### src/rtl/ex_pipe_stage_if.sv
// rtl/ex_pipe_stage_if.sv - ID/EX operand, forwarding and ALU result bundle for the execute stage
interface ex_pipe_stage_if #(
  parameter int DATA_W = 32
);
  logic [31:0]       id_ex_instr;
  logic [DATA_W-1:0] reg1;
  logic [DATA_W-1:0] reg2;
  logic [DATA_W-1:0] id_ex_imm_value;
  logic [DATA_W-1:0] ex_mem_alu_result;
  logic [DATA_W-1:0] mem_wb_write_back_result;
  logic              id_ex_alu_src;
  logic [1:0]        id_ex_alu_op;
  logic [1:0]        Forward_A;
  logic [1:0]        Forward_B;
  logic [DATA_W-1:0] alu_in2_out;
  logic [DATA_W-1:0] alu_result;
  logic              alu_zero;
  logic [DATA_W-1:0] alu_result_q;
  logic [DATA_W-1:0] store_data_q;

  modport master (
    output id_ex_instr, reg1, reg2, id_ex_imm_value, ex_mem_alu_result,
           mem_wb_write_back_result, id_ex_alu_src, id_ex_alu_op, Forward_A, Forward_B,
    input  alu_in2_out, alu_result, alu_zero, alu_result_q, store_data_q
  );

  modport slave (
    input  id_ex_instr, reg1, reg2, id_ex_imm_value, ex_mem_alu_result,
           mem_wb_write_back_result, id_ex_alu_src, id_ex_alu_op, Forward_A, Forward_B,
    output alu_in2_out, alu_result, alu_zero, alu_result_q, store_data_q
  );
endinterface

### src/rtl/ex_pipe_stage.sv
// rtl/ex_pipe_stage.sv - execute stage: forwarding muxes, ALU decode/compute, EX/MEM result registers
module ex_pipe_stage #(
  parameter int DATA_W = 32
) (
  input  logic            clk,
  input  logic            reset,
  ex_pipe_stage_if.slave  bus
);

  typedef enum logic [3:0] {
    ALU_ADD, ALU_SUB, ALU_AND, ALU_OR, ALU_XOR, ALU_NOR, ALU_SLT, ALU_SLL, ALU_SRL, ALU_SRA
  } alu_ctl_t;

  // Select 11 is reserved and falls back to the register-file value
  function automatic logic [DATA_W-1:0] fwd_sel(
    input logic [1:0]        sel,
    input logic [DATA_W-1:0] rf_val,
    input logic [DATA_W-1:0] ex_mem_val,
    input logic [DATA_W-1:0] mem_wb_val
  );
    case (sel)
      2'b10:   fwd_sel = ex_mem_val;
      2'b01:   fwd_sel = mem_wb_val;
      default: fwd_sel = rf_val;
    endcase
  endfunction

  logic [DATA_W-1:0] w_fwd_a;
  logic [DATA_W-1:0] w_fwd_b;
  logic [DATA_W-1:0] w_alu_in2;
  logic [5:0]        w_opcode;
  logic [5:0]        w_funct;
  logic [4:0]        w_shamt;
  logic              w_unused_instr;
  alu_ctl_t          w_alu_ctl;
  logic [DATA_W-1:0] w_alu_result;
  logic [DATA_W-1:0] r_alu_result_q;
  logic [DATA_W-1:0] r_store_data_q;

  assign w_opcode       = bus.id_ex_instr[31:26];
  assign w_shamt        = bus.id_ex_instr[10:6];
  assign w_funct        = bus.id_ex_instr[5:0];
  assign w_unused_instr = &{1'b0, bus.id_ex_instr[25:11]};

  assign w_fwd_a   = fwd_sel(bus.Forward_A, bus.reg1, bus.ex_mem_alu_result,
                             bus.mem_wb_write_back_result);
  assign w_fwd_b   = fwd_sel(bus.Forward_B, bus.reg2, bus.ex_mem_alu_result,
                             bus.mem_wb_write_back_result);
  assign w_alu_in2 = bus.id_ex_alu_src ? bus.id_ex_imm_value : w_fwd_b;

  always_comb begin
    w_alu_ctl = ALU_ADD;
    case (bus.id_ex_alu_op)
      2'b01: w_alu_ctl = ALU_SUB;
      2'b10: begin
        case (w_funct)
          6'b100010: w_alu_ctl = ALU_SUB;
          6'b100100: w_alu_ctl = ALU_AND;
          6'b100101: w_alu_ctl = ALU_OR;
          6'b100110: w_alu_ctl = ALU_XOR;
          6'b100111: w_alu_ctl = ALU_NOR;
          6'b101010: w_alu_ctl = ALU_SLT;
          6'b000000: w_alu_ctl = ALU_SLL;
          6'b000010: w_alu_ctl = ALU_SRL;
          6'b000011: w_alu_ctl = ALU_SRA;
          default:   w_alu_ctl = ALU_ADD;
        endcase
      end
      2'b11: begin
        case (w_opcode)
          6'b001100: w_alu_ctl = ALU_AND;
          6'b001101: w_alu_ctl = ALU_OR;
          6'b001110: w_alu_ctl = ALU_XOR;
          6'b001010: w_alu_ctl = ALU_SLT;
          default:   w_alu_ctl = ALU_ADD;
        endcase
      end
      default: w_alu_ctl = ALU_ADD;
    endcase
  end

  // Shifts take the forwarded B operand, never the immediate
  always_comb begin
    w_alu_result = w_fwd_a + w_alu_in2;
    case (w_alu_ctl)
      ALU_SUB: w_alu_result = w_fwd_a - w_alu_in2;
      ALU_AND: w_alu_result = w_fwd_a & w_alu_in2;
      ALU_OR:  w_alu_result = w_fwd_a | w_alu_in2;
      ALU_XOR: w_alu_result = w_fwd_a ^ w_alu_in2;
      ALU_NOR: w_alu_result = ~(w_fwd_a | w_alu_in2);
      ALU_SLT: w_alu_result = {{(DATA_W-1){1'b0}}, ($signed(w_fwd_a) < $signed(w_alu_in2))};
      ALU_SLL: w_alu_result = w_fwd_b << w_shamt;
      ALU_SRL: w_alu_result = w_fwd_b >> w_shamt;
      ALU_SRA: w_alu_result = $unsigned($signed(w_fwd_b) >>> w_shamt);
      default: w_alu_result = w_fwd_a + w_alu_in2;
    endcase
  end

  always_ff @(posedge clk or posedge reset) begin
    if (reset) begin
      r_alu_result_q <= '0;
      r_store_data_q <= '0;
    end else begin
      r_alu_result_q <= w_alu_result;
      r_store_data_q <= w_fwd_b;
    end
  end

  assign bus.alu_in2_out  = w_fwd_b;
  assign bus.alu_result   = w_alu_result;
  assign bus.alu_zero     = (w_alu_result == '0);
  assign bus.alu_result_q = r_alu_result_q;
  assign bus.store_data_q = r_store_data_q;

endmodule

### src/flat_wrapper.sv
// flat-port wrapper written by rule: the top's interface ports become plain ports
module ex_pipe_stage_flat 
#(
  parameter int DATA_W = 32
)
  (clk, reset, bus_id_ex_instr, bus_reg1, bus_reg2, bus_id_ex_imm_value, bus_ex_mem_alu_result, bus_mem_wb_write_back_result, bus_id_ex_alu_src, bus_id_ex_alu_op, bus_Forward_A, bus_Forward_B, bus_alu_in2_out, bus_alu_result, bus_alu_zero, bus_alu_result_q, bus_store_data_q);
  ex_pipe_stage_if #(.DATA_W(DATA_W)) bus_i ();
  input  logic clk;
  input  logic reset;
  input wire logic [$bits(bus_i.id_ex_instr)-1:0] bus_id_ex_instr;
  input wire logic [$bits(bus_i.reg1)-1:0] bus_reg1;
  input wire logic [$bits(bus_i.reg2)-1:0] bus_reg2;
  input wire logic [$bits(bus_i.id_ex_imm_value)-1:0] bus_id_ex_imm_value;
  input wire logic [$bits(bus_i.ex_mem_alu_result)-1:0] bus_ex_mem_alu_result;
  input wire logic [$bits(bus_i.mem_wb_write_back_result)-1:0] bus_mem_wb_write_back_result;
  input wire logic [$bits(bus_i.id_ex_alu_src)-1:0] bus_id_ex_alu_src;
  input wire logic [$bits(bus_i.id_ex_alu_op)-1:0] bus_id_ex_alu_op;
  input wire logic [$bits(bus_i.Forward_A)-1:0] bus_Forward_A;
  input wire logic [$bits(bus_i.Forward_B)-1:0] bus_Forward_B;
  output wire logic [$bits(bus_i.alu_in2_out)-1:0] bus_alu_in2_out;
  output wire logic [$bits(bus_i.alu_result)-1:0] bus_alu_result;
  output wire logic [$bits(bus_i.alu_zero)-1:0] bus_alu_zero;
  output wire logic [$bits(bus_i.alu_result_q)-1:0] bus_alu_result_q;
  output wire logic [$bits(bus_i.store_data_q)-1:0] bus_store_data_q;
  assign bus_i.id_ex_instr = bus_id_ex_instr;
  assign bus_i.reg1 = bus_reg1;
  assign bus_i.reg2 = bus_reg2;
  assign bus_i.id_ex_imm_value = bus_id_ex_imm_value;
  assign bus_i.ex_mem_alu_result = bus_ex_mem_alu_result;
  assign bus_i.mem_wb_write_back_result = bus_mem_wb_write_back_result;
  assign bus_i.id_ex_alu_src = bus_id_ex_alu_src;
  assign bus_i.id_ex_alu_op = bus_id_ex_alu_op;
  assign bus_i.Forward_A = bus_Forward_A;
  assign bus_i.Forward_B = bus_Forward_B;
  assign bus_alu_in2_out = bus_i.alu_in2_out;
  assign bus_alu_result = bus_i.alu_result;
  assign bus_alu_zero = bus_i.alu_zero;
  assign bus_alu_result_q = bus_i.alu_result_q;
  assign bus_store_data_q = bus_i.store_data_q;
  ex_pipe_stage #(.DATA_W(DATA_W)) u_core (.clk(clk), .reset(reset), .bus(bus_i));
endmodule
### config.mk
export PLATFORM = ihp-sg13g2
export DESIGN_NAME = ex_pipe_stage_flat
export DESIGN_NICKNAME = d
export VERILOG_FILES = /design/src/rtl/ex_pipe_stage_if.sv /design/src/rtl/ex_pipe_stage.sv /design/src/flat_wrapper.sv
export SDC_FILE = /design/constraint.sdc
export NUM_CORES = 1
export LEC_CHECK = 0
export BUFFER_PORTS_ARGS = -buffer_cell sg13g2_buf_4
export CAP_MARGIN = 20
export CORE_UTILIZATION = 36
export DETAILED_ROUTE_END_ITERATION = 6
export GPL_ROUTABILITY_DRIVEN = 0
export SLEW_MARGIN = 20
export SYNTH_ARGS = -nofsm -noshare
export SYNTH_HDL_FRONTEND = slang
export SYNTH_SLANG_ARGS = --single-unit
### constraint.sdc
create_clock -name clk -period 4.6 [get_ports clk]
set_input_delay 0.92 -clock clk [delete_from_list [all_inputs] [get_ports clk]]
set_output_delay 0.92 -clock clk [all_outputs]
set_load 0.05 [all_outputs]
; ---- Word-level counts from Yosys, hierarchy flattened
; Index checks and enable logic that the tools add are counted.
; W data, S select, Z words.
[classes]
reduce_logical = 2
n_addsub = 2
shifts = 3
n_lt_le_gt_ge = 1
n_eq_ne = 28
n_bitwise = 4
n_mux = 7
[op_table]
columns = cell, count
row1 = $pmux W32 S9, 1
row2 = $pmux W32 S2, 2
row3 = $eq A6 B6 Y1 const B, 6
row4 = $pmux W4 S9, 1
row5 = $add A32 B32 Y32, 1
row6 = $and A32 B32 Y32, 1
row7 = $logic_not A32 Y1, 1
row8 = $lt A32 B32 Y1, 1
row9 = $mux W32, 1
row10 = $not A32 Y32, 1
row11 = $or A32 B32 Y32, 1
row12 = $shl A32 B5 Y32, 1
row13 = $shr A32 B5 Y32, 1
row14 = $sshr A32 B5 Y32, 1
row15 = $sub A32 B32 Y32, 1
row16 = $xor A32 B32 Y32, 1
row17 = $eq A6 B4 Y1 const B, 4
row18 = $eq A4 B3 Y1 const B, 4
row19 = $eq A6 B2 Y1 const B, 2
row20 = $pmux W3 S4, 1
row21 = $pmux W4 S3, 1
row22 = $eq A2 B2 Y1 const B, 4
row23 = $eq A4 B2 Y1 const B, 2
row24 = $eq A4 B4 Y1 const B, 2
row25 = other kinds (3), 5
[word_totals]
output_inout_bits = 129
wordCells = 49
regBits = 64
inputBits = 201

; ---- Depth between registers and ports, before layout
; Gate-level depths: netlist (run 1).
[logic_depth]
word_depth = 7
depth_mapped = 28
ltp_nobuf = 19

; ---- Worst setup path before layout (run 1)
; No wires, ideal clock.
[synth_path]
kind = input to output
start = input port bus_Forward_B[0]
end = output port bus_alu_zero
n_path_buf = 9
path_slack_ps = -639
cell_stages = 25
arrival_ps = 4319
required_ps = 3680
path_cell_list = buf_16 -> buf_16 -> mux2_1 -> mux2_1 -> buf_1 -> a21o_1 -> buf_1 -> nor2_1 -> a221oi_1 -> buf_2 -> nor2_2 -> a221oi_1 -> buf_4 -> a21o_2 -> buf_8 -> a21o_2 -> buf_8 -> a21o_2 -> buf_8 -> nand2_1 -> a221oi_1 -> or3_1 -> nand4_1 -> nand3b_1 -> nor4_2
[synth_between]
elab_cells_between_ends = 16
cone_classes = 2 x add/sub / 1 x order compare / 2 x eq/ne / 3 x shift / 3 x mux / 4 x bitwise / 1 x reduce/logical
[synth_lines]
columns = element, line
row1 = start: declaration, flat_wrapper.sv:19  ; input wire logic [$bits(bus_i.Forward_B)-1:0] bus_Forward_B;
row2 = $eq A2 B1 Y1 or $eq A2 B2 Y1 (tied branches), ex_pipe_stage.sv:21  ; case (sel)
row3 = $pmux W32 S2 *, ex_pipe_stage.sv:21
row4 = named net bus_alu_in2_out[12], flat_wrapper.sv:20  ; output wire logic [$bits(bus_i.alu_in2_out)-1:0] bus_alu_in2_out;
row5 = $mux W32, ex_pipe_stage.sv:49  ; assign w_alu_in2 = bus.id_ex_alu_src ? bus.id_ex_imm_value : w_fwd_b;
row6 = $add A32 B32 Y32 or $sub A32 B32 Y32 (tied branches), --
row7 = $pmux W32 S9 *, ex_pipe_stage.sv:85  ; case (w_alu_ctl)
row8 = named net bus_alu_result[29], flat_wrapper.sv:21  ; output wire logic [$bits(bus_i.alu_result)-1:0] bus_alu_result;
row9 = $logic_not A32 Y1 *, ex_pipe_stage.sv:111  ; assign bus.alu_zero = (w_alu_result == '0);
row10 = end: declaration, flat_wrapper.sv:22  ; output wire logic [$bits(bus_i.alu_zero)-1:0] bus_alu_zero;
; Mark *: on every way through the listed nets, which the timed path passes. The rest lies on a longest branch.

; ---- Final worst setup path (run 1)
[layout_path]
start = input port bus_Forward_B[0]
end = output port bus_alu_zero
[layout_between]
elab_chain_cells = 7
elab_cells_between_ends = 16
cone_classes = 2 x add/sub / 1 x order compare / 2 x eq/ne / 3 x shift / 3 x mux / 4 x bitwise / 1 x reduce/logical
[layout_lines]
columns = element, line
row1 = $eq A2 B1 Y1 or $eq A2 B2 Y1 (tied branches), ex_pipe_stage.sv:21
row2 = $pmux W32 S2 *, ex_pipe_stage.sv:21
row3 = branches (longest 3 deep; another with $add A32 B32 Y32), --
row4 = $pmux W32 S9 *, ex_pipe_stage.sv:85
row5 = $logic_not A32 Y1 *, ex_pipe_stage.sv:111
; Mark *: on every way between the ends.

==> reports/qor.csv, run 1 <==
stage,metric,value,unit
job,cap_violations,0,
route,metal4_length,8470,µm
route,num_vias,21445,
die,io-pin-count,330,
timing,setup_slack,-0.585,ns
synth,synth_seq_area_share,0.112,
setup_path,setup.worst_path.class,input port to primary output,
synth,synth.distinct_cells,42,
synth,syn_avg_cell_area,12.5,µm²
synth,muxShareOfSynthArea,0.263,
route,wl_per_cell,29.4,µm
grt,grt_pass1_wl,147000,µm
synth,synth-simple-area-share,0.278,
cells_and_area,antenna_cells,0,
timing,period_share,1.13,
route,dr_wl_metal3,46000,µm
route,wl_metal2,45900,µm
placed_design,dpl.hpwl,87400,µm
hold_path,hold_start,bus_mem_wb_write_back_result[24],
cts,cts_buffer_depth,2,
setup_path,required,3.68,ns
synth,synthTopCellsByCount,"mux2_1, nand2_1, o21ai_1",
synth,synth_xor_area_frac,0.0151,
grt,grt-ovfl-total,0,
placed_design,portBuffers,314,
hold_path,hold_class,input port to flip-flop,
timing,hold_viol,0,
die,rows,73,
setup_path,cp-start-kind,input port,
timing,drv_fanout,1,
synth,yosys.area.top_type,mux2_1,
cts,h-tree-depth,4,
run_status,outcome,"finished, violations left",
grt,grt_use_total,0.129,
synth,synth-warning-count,1,
synth,synth.most_common_cell,mux2_1,
setup_path,cpPeakStageDelay,0.28,ns
cells_and_area,layout-drive-gt1-share,0.185,
cells_and_area,final_area,40300,µm²
synth,synth_comb_area_leader,simple AND/OR/NAND/NOR gates,
run_status,violations,"max-fanout violations, negative setup slack",
grt,grt_pass1_vias,20426,
die,die_h,314,µm
cts,cts_tree,built,
die,nWellTaps,0,
synth,synth.ff_latch_count,64,
placed_design,placed_cell_area,38300,µm²
synth,synth_top_area_frac,0.194,
synth,syn_inst,2242,
synth,synth-compound-area-share,0.204,
timing,tightest_slew,0.349,ns
synth,synth_ff_type,dfrbpq_1,
timing,max_freq,193,MHz
die,die_x,314,µm
placed_design,pre_cts_ws,-0.707,ns
setup_path,startpoint,bus_Forward_B[0],
cts,ctsHoldBuffers,0,
setup_path,crit_fanout,7,
route,vias_per_cell,6.26,
cts,numCtsBuffers,17,
die,start_util,0.364,
cells_and_area,fin_nets,3626,
timing,rsz0062_at_grt,true,
pwr,ir_worst_vdd,0.00495,V
cts,clock-root-buffer,buf_16,
cts,cts.sinks,64,
synth,syn-cell-area,27900,µm²
timing,setup_violations,10,
hold_path,min_path_cells,5,
grt,grt_start_max_net_pins,17,
setup_path,crit_top_cell,buf_2,
route,first_pass_iters,7,
die,die_area,98300,µm²
timing,slew_violations,0,
synth,synth_nets,2443,
hold_path,hold_path_end,u_core.bus.store_data_q[24],
die,core_area,76700,µm²
grt,grt_antenna_before_repair,0,
pwr,power_leakage,2.57,µW
setup_path,critPathSlowestCell,a221oi_1,
route,antenna_violating_nets_post_route,0,
cts,clkTransAtPathRegs,0.03,ns
timing,relSlewSlack,0.861,
timing,min_period,5.18,ns
route,routed_wirelength,101000,µm
pwr,cellPowerDensity,110,nW/µm²
route,detailedRoute.firstIterationViolations,1896,
route,drc,0,
cells_and_area,area_growth,44.4,%
setup_path,endpoint_kind,primary output,
setup_path,critical_path_arrival,4.26,ns
synth,yosys-top-cells-area,"mux2_1, dfrbpq_1, o21ai_1, mux4_1, nand2_1",
## stage by stage
stage                     total power (µW)  setup TNS (ns)  cells  utilization  hold slack (ns)
after global routing                  4670           -4.86   3423        0.526             1.14
after CTS                             4380           -2.19   3404        0.521             1.10
after floorplan                       2460          -0.715   2242            -             1.18
final                                 4450           -2.55   3423        0.526             1.13
after global placement                3460           -3.36   3348        0.500             1.17
after detailed placement              3510           -3.86   3348        0.500             1.17
## worst max-delay path by stage
stage	to	depth (start not counted)
floorplan	bus_alu_zero	27
global placement	bus_alu_zero	24
detailed placement	bus_alu_zero	24
CTS	bus_alu_zero	24
global route	bus_alu_zero	27
finish	bus_alu_zero	28
## layout make-up
| class | instances | area (µm²) |
|---|---|---|
| timing repair buffer | 1470 | 14600 |
| sequential | 64 | 3140 |
| clock buffer | 17 | 771 |
| multi-input combinational | 1815 | 21500 |
| fill | 4527 | 36300 |
| inverter | 57 | 328 |
## power breakdown
part	total, µW	switching (µW)	internal, µW
combinational	2780	1520	1260
clock	769	235	532
sequential	900	21.5	878
total	4450	1780	2670
## cells by family after synthesis
kind of cell / count (synthesis)
AOI/OAI and AO/OA: 547
DFF: 64
muxes: 352
and+or+nand+nor: 887
buffers and inverters: 363
xor gates and xnor gates: 29
## per-layer routing
layer / track usage / share of wire / up-vias
Metal4: 0.00918 / 0.084 / 25
Metal3: 0.214 / 0.46 / 1135
Metal5: 0 / 0.0032 / -
Metal2: 0.302 / 0.46 / 9881
Metal1: - / - / 10404
## worst max-delay path: cells and delay by family
kind                   cells  cell delay [ns]
AND/OR/NAND/NOR            7             0.71
multiplexers               1             0.16
AO/OA/AOI/OAI              9             1.30
buffers and inverters     11             1.15
## sequential cells by signal (all words and copies together) (netlist names)
signal,flops
u_core.bus.alu_result_q,32
u_core.bus.store_data_q,32
## timing repair
item,4_1_cts,5_1_grt
pin swaps,78,50
resized for setup,79,38
setup buffers,45,27
setup endpoints to repair,10,12
cloned,0,0
## layout by cell type, fill, tap and decap left out, types with 21 or more instances in the layout
| cell | count |
|---|---|
| a221oi_1 | 68 |
| mux4_1 | 47 |
| buf_16 | 26 |
| a21oi_1 | 133 |
| nor3_1 | 44 |
| xnor2_1 | 25 |
| a21o_1 | 51 |
| a22oi_1 | 49 |
| mux2_1 | 291 |
| inv_1 | 51 |
| nand2b_1 | 97 |
| buf_1 | 960 |
| nor2_1 | 182 |
| buf_4 | 317 |
| nand4_1 | 39 |
| nand2_1 | 217 |
| buf_8 | 68 |
| nor2b_1 | 21 |
| and2_1 | 74 |
| dfrbpq_1 | 64 |
| nand3_1 | 78 |
| buf_2 | 116 |
| o21ai_1 | 219 |
(Power assumes the default switching activity.)
==> run 2, diff against run 1 <==
--- a/config.mk
+++ b/config.mk
@@ -10,6 +10,8 @@
 export CORE_UTILIZATION = 36
 export DETAILED_ROUTE_END_ITERATION = 6
 export GPL_ROUTABILITY_DRIVEN = 0
+export PLACE_DENSITY_LB_ADDON = 0.1
+export SKIP_LAST_GASP = 1
 export SLEW_MARGIN = 20
 export SYNTH_ARGS = -nofsm -noshare
 export SYNTH_HDL_FRONTEND = slang
==> reports/qor.csv, run 2 (synthesized netlist as in run 1, its figures left out) <==
stage,metric,value,unit,change
timing,period_share,1.14,,was 1.13
cts,cts_buffer_depth,2,,unchanged
setup_path,crit_family,simple AND/OR/NAND/NOR gates,,was compound AO/OA/AOI/OAI gates
timing,tightest_slew,0.376,ns,was 0.349 ns
pwr,sw_frac_of_total,0.400,,about the same
cells_and_area,fin_nets,3670,,was 3626
die,core_area,76700,µm²,unchanged
timing,relSlewSlack,0.850,,was 0.861
timing,setup_slack,-0.653,ns,was -0.585 ns
grt,grt_start_max_net_pins,17,,unchanged
run_status,violations,"max-fanout violations, negative setup slack",,unchanged
timing,rsz0062_at_grt,true,,unchanged
pwr,cellPowerDensity,110,nW/µm²,about the same
run_status,outcome,"finished, violations left",,unchanged
die,die_h,314,µm,unchanged
setup_path,worst-path-buf-inv,9,,was 11
cts,ctsHoldBuffers,0,,unchanged
cells_and_area,layout-drive-gt1-share,0.190,,was 0.185
cells_and_area,final_area,40900,µm²,was 40300 µm²
timing,slew_violations,0,,unchanged
die,die_area,98300,µm²,unchanged
pwr,clockPowerShare,0.172,,was 0.173
timing,max_freq,190,MHz,was 193 MHz
setup_path,setup.worst_path.class,input port to primary output,,unchanged
route,wl_per_cell,30.0,µm,was 29.4 µm
timing,setup_violations,11,,was 10
placed_design,pre_cts_ws,-0.824,ns,was -0.707 ns
die,start_util,0.364,,unchanged
pwr,p_sw,1790,µW,was 1780 µW
placed_design,portBuffers,314,,unchanged
route,drc,0,,unchanged
die,nWellTaps,0,,unchanged
timing,min_period,5.25,ns,was 5.18 ns
grt,grt-ovfl-total,0,,unchanged
route,metal4_length,4690,µm,was 8470 µm
route,detailedRoute.firstIterationViolations,1524,,was 1896
setup_path,required,3.68,ns,about the same
hold_path,hold_class,input port to asynchronous set/reset pin,,was input port to flip-flop
die,io-pin-count,330,,unchanged
setup_path,crit_fanout,8,,was 7
cts,h-tree-depth,4,,unchanged
die,die_x,314,µm,unchanged
route,dr_wl_metal3,50100,µm,was 46000 µm
route,wl_metal2,49100,µm,was 45900 µm
pwr,p_seq_frac,0.201,,was 0.202
setup_path,endpoint_kind,primary output,,unchanged
cts,clkTransAtPathRegs,0.02,ns,was 0.03 ns
setup_path,critical_path_arrival,4.33,ns,was 4.26 ns
pwr,power_leakage,2.50,µW,was 2.57 µW
route,first_pass_iters,5,,was 7
timing,drv_fanout,1,,unchanged
cells_and_area,final_cell_mix,"buf_1, buf_4, mux2_1",,unchanged
cts,cts.sinks,64,,unchanged
setup_path,cp-start-kind,input port,,unchanged
timing,setup_tns,-3.45,ns,was -2.55 ns
job,cap_violations,0,,unchanged
pwr,total_power,4480,µW,was 4450 µW
cells_and_area,antenna_cells,0,,unchanged
route,vias_per_cell,5.99,,was 6.26
placed_design,dpl.hpwl,89700,µm,was 87400 µm
grt,grt_pass1_wl,152000,µm,was 147000 µm
grt,grt_antenna_before_repair,0,,unchanged
route,antenna_violating_nets_post_route,0,,unchanged
cells_and_area,final_common_cell,buf_1,,unchanged
route,num_vias,20753,,was 21445
pwr,intPower,2680,µW,was 2670 µW
setup_path,cpPeakStageDelay,0.22,ns,was 0.28 ns
grt,grt_pass1_vias,20703,,was 20426
placed_design,dp.cells,3319,,was 3348
grt,grt_use_total,0.135,,was 0.129
placed_design,placed_cell_area,38500,µm²,was 38300 µm²
timing,hold_viol,0,,unchanged
setup_path,critPathSlowestCell,a221oi_1,,unchanged
cts,numCtsBuffers,17,,unchanged
pwr,comb_power_share,0.627,,was 0.625
cts,clock-root-buffer,buf_16,,unchanged
cells_and_area,nFillCells,4725,,was 4527
die,rows,73,,unchanged
pwr,ir_worst_vdd,0.00522,V,was 0.00495 V
cells_and_area,fin_cells,3467,,was 3423
cts,cts_tree,built,,unchanged
cells_and_area,area_growth,46.3,%,was 44.4%
route,routed_wirelength,104000,µm,was 101000 µm
run 2: cell count changes in the layout (fill, tap and decap cells not counted), sizes merged:
| cell | change |
|---|---|
| buf | +44 |
run 2: power by group through the flow:
stage	clock network (µW)	registers, µW	logic [µW]
3_5_place_dp	0	904	2630
6_report	772	898	2810
5_1_grt	820	903	3010
2_1_floorplan	0	1090	1380
3_3_place_gp	0	902	2600
4_1_cts	791	899	2760
run 2: worst max path at each step:
stage                            startpoint      endpoint  slack [ns]  cells past startpoint
after floorplan           bus_id_ex_alu_src  bus_alu_zero       -0.60                     27
after global placement     bus_Forward_B[0]  bus_alu_zero       -0.76                     26
after detailed placement   bus_Forward_B[0]  bus_alu_zero       -0.82                     26
after CTS                  bus_Forward_B[0]  bus_alu_zero       -0.57                     28
after global routing      bus_id_ex_alu_src  bus_alu_zero       -0.86                     25
final                     bus_id_ex_alu_src  bus_alu_zero       -0.65                     26
run 2: layout make-up:
type,count,area [µm²],area share
multi-input cells,1815,21500,0.525
repair buffers,1514,15200,0.371
flip-flops and latches,64,3140,0.0767
clock buffers,17,771,0.0189
inverters,57,328,0.00804
run 2: metal layers:
metal	up-vias	share of wire	global-route usage
Metal1	10501	-	-
Metal4	19	0.045	0.00388
Metal5	-	0.00096	0
Metal3	683	0.48	0.238
Metal2	9550	0.47	0.305
run 2: timing repair:
action	4_1_cts	5_1_grt
setup endpoints to repair	11	15
setup buffers	117	27
resized for setup	91	14
pin swaps	90	48
run 2: metrics by stage:
| stage | utilization | hold WS (ns) |
|---|---|---|
| 2_1_floorplan | - | 1.18 |
| 3_3_place_gp | 0.502 | 1.17 |
| 3_5_place_dp | 0.502 | 1.17 |
| 4_1_cts | 0.529 | 1.11 |
| 5_1_grt | 0.533 | 1.12 |
| 6_report | 0.533 | 1.17 |
==> run 3, diff against run 2 <==
--- a/config.mk
+++ b/config.mk
@@ -11,6 +11,7 @@
 export DETAILED_ROUTE_END_ITERATION = 6
 export GPL_ROUTABILITY_DRIVEN = 0
 export PLACE_DENSITY_LB_ADDON = 0.1
+export REMOVE_ABC_BUFFERS = 1
 export SKIP_LAST_GASP = 1
 export SLEW_MARGIN = 20
 export SYNTH_ARGS = -nofsm -noshare
==> reports/qor.csv, run 3 (synthesized netlist as in run 1, its figures left out) <==
stage,metric,value,unit,change
run_status,outcome,"finished, violations left",,unchanged
run_status,violations,"max-fanout violations, negative setup slack",,unchanged
timing,hold_viol,0,,unchanged
route,detailedRoute.firstIterationViolations,1541,,was 1524
setup_path,cpPeakStageDelay,0.21,ns,was 0.22 ns
timing,slew_violations,0,,unchanged
timing,rsz0062_at_grt,true,,unchanged
cts,h-tree-depth,4,,unchanged
route,dr_wl_metal3,42400,µm,was 50100 µm
timing,max_freq,192,MHz,was 190 MHz
route,first_pass_iters,5,,unchanged
route,vias_per_cell,6.17,,was 5.99
placed_design,dpl.hpwl,89700,µm,about the same
die,die_h,314,µm,unchanged
hold_path,min_path_cells,4,,
die,die_x,314,µm,unchanged
cts,numCtsBuffers,17,,unchanged
cts,cts.sinks,64,,unchanged
setup_path,setup.worst_path.class,input port to primary output,,unchanged
cts,cts_buffer_depth,2,,unchanged
route,metal4_length,7520,µm,was 4690 µm
setup_path,critPathSlowestCell,a221oi_1,,unchanged
grt,grt-ovfl-total,0,,unchanged
hold_path,hold_start,bus_ex_mem_alu_result[27],,
timing,relSlewSlack,0.856,,was 0.850
pwr,total_power,4440,µW,was 4480 µW
hold_path,hold_path_end,u_core.bus.store_data_q[27],,
job,cap_violations,0,,unchanged
cells_and_area,antenna_cells,0,,unchanged
grt,grt_pass1_vias,20485,,was 20703
route,routed_wirelength,103000,µm,was 104000 µm
cells_and_area,final_area,40500,µm²,was 40900 µm²
cts,ctsHoldBuffers,0,,unchanged
setup_path,endpoint_kind,primary output,,unchanged
placed_design,portBuffers,314,,unchanged
die,nWellTaps,0,,unchanged
pwr,cellPowerDensity,110,nW/µm²,about the same
timing,setup_violations,9,,was 11
timing,drv_fanout,1,,unchanged
timing,period_share,1.13,,was 1.14
die,rows,73,,unchanged
cts,cts_tree,built,,unchanged
route,antenna_violating_nets_post_route,0,,unchanged
die,die_area,98300,µm²,unchanged
cts,clkTransAtPathRegs,0.02,ns,about the same
cells_and_area,final_cell_mix,"buf_1, buf_4, mux2_1",,unchanged
timing,min_period,5.20,ns,was 5.25 ns
setup_path,critical_path_arrival,4.28,ns,was 4.33 ns
cells_and_area,layout-drive-gt1-share,0.192,,was 0.190
cells_and_area,final_common_cell,buf_1,,unchanged
grt,grt_start_max_net_pins,17,,unchanged
grt,grt_antenna_before_repair,0,,unchanged
setup_path,cp-start-kind,input port,,unchanged
timing,tightest_slew,0.361,ns,was 0.376 ns
route,drc,0,,unchanged
setup_path,crit_fanout,8,,unchanged
placed_design,placed_cell_area,38700,µm²,was 38500 µm²
setup_path,worst-path-buf-inv,8,,was 9
setup_path,crit_family,simple AND/OR/NAND/NOR gates,,unchanged
grt,grt_use_total,0.135,,about the same
grt,grt_pass1_wl,151000,µm,was 152000 µm
cells_and_area,area_growth,44.9,%,was 46.3%
hold_path,hold_class,input port to flip-flop,,was input port to asynchronous set/reset pin
pwr,ir_worst_vdd,0.00279,V,was 0.00522 V
setup_path,required,3.68,ns,about the same
cells_and_area,fin_nets,3629,,was 3670
cts,clock-root-buffer,buf_16,,unchanged
pwr,power_leakage,2.51,µW,was 2.50 µW
route,num_vias,21151,,was 20753
die,core_area,76700,µm²,unchanged
die,io-pin-count,330,,unchanged
route,wl_metal2,53100,µm,was 49100 µm
timing,setup_slack,-0.604,ns,was -0.653 ns
die,start_util,0.364,,unchanged
route,wl_per_cell,30.1,µm,was 30.0 µm
==> run 3: cell types whose count changed in the layout (fill, tap and decap cells not counted), sizes merged <==
cell,change
buf,-41
==> run 3: how the worst max path moves through the flow <==
stage                            start           end  cells after the start
floorplan           bus_id_ex_instr[0]  bus_alu_zero                     15
global placement      bus_Forward_B[0]  bus_alu_zero                     25
detailed placement    bus_Forward_B[0]  bus_alu_zero                     25
CTS                  bus_id_ex_alu_src  bus_alu_zero                     24
global route          bus_Forward_B[1]  bus_alu_zero                     23
finish                bus_Forward_B[0]  bus_alu_zero                     25
==> run 3: cell type report <==
class | count | area [µm²]
multi-input cells | 1815 | 21400
fillers | 4790 | 36200
clock buffers | 17 | 771
inverters | 57 | 330
repair buffers | 1473 | 14900
flip-flops and latches | 64 | 3140
==> run 3: stage by stage <==
stage / std cells / setup TNS, ns / hold slack (ns) / utilization / setup WS, ns
detailed placement: 3354 / -3.74 / 1.17 / 0.504 / -0.672
finish: 3426 / -2.59 / 1.08 / 0.528 / -0.604
global route: 3426 / -4.75 / 1.04 / 0.528 / -0.817
floorplan: 1936 / -15.46 / 1.18 / - / -2.01
CTS: 3403 / -2.33 / 0.995 / 0.522 / -0.581
global placement: 3354 / -3.47 / 1.17 / 0.504 / -0.683
==> run 3: power breakdown <==
| group | internal, µW | switching, µW | total, µW |
|---|---|---|---|
| registers | 878 | 20.4 | 899 |
| logic | 1250 | 1500 | 2760 |
| clock network | 533 | 245 | 779 |
==> run 3: timing repair <==
action / 4_1_cts / 5_1_grt
pin swaps: 45 / 59
cloned: 0 / 0
setup endpoints to repair: 10 / 13
hold endpoints to repair: 0 / 0
gates resized for setup: 48 / 39
setup buffers: 34 / 29
==> run 3: per-layer routing <==
metal	vias up	part of all wire	track usage
Metal1	10431	-	-
Metal3	859	0.41	0.201
Metal2	9847	0.51	0.342
Metal4	14	0.073	0.0121
Metal5	-	0.0011	0
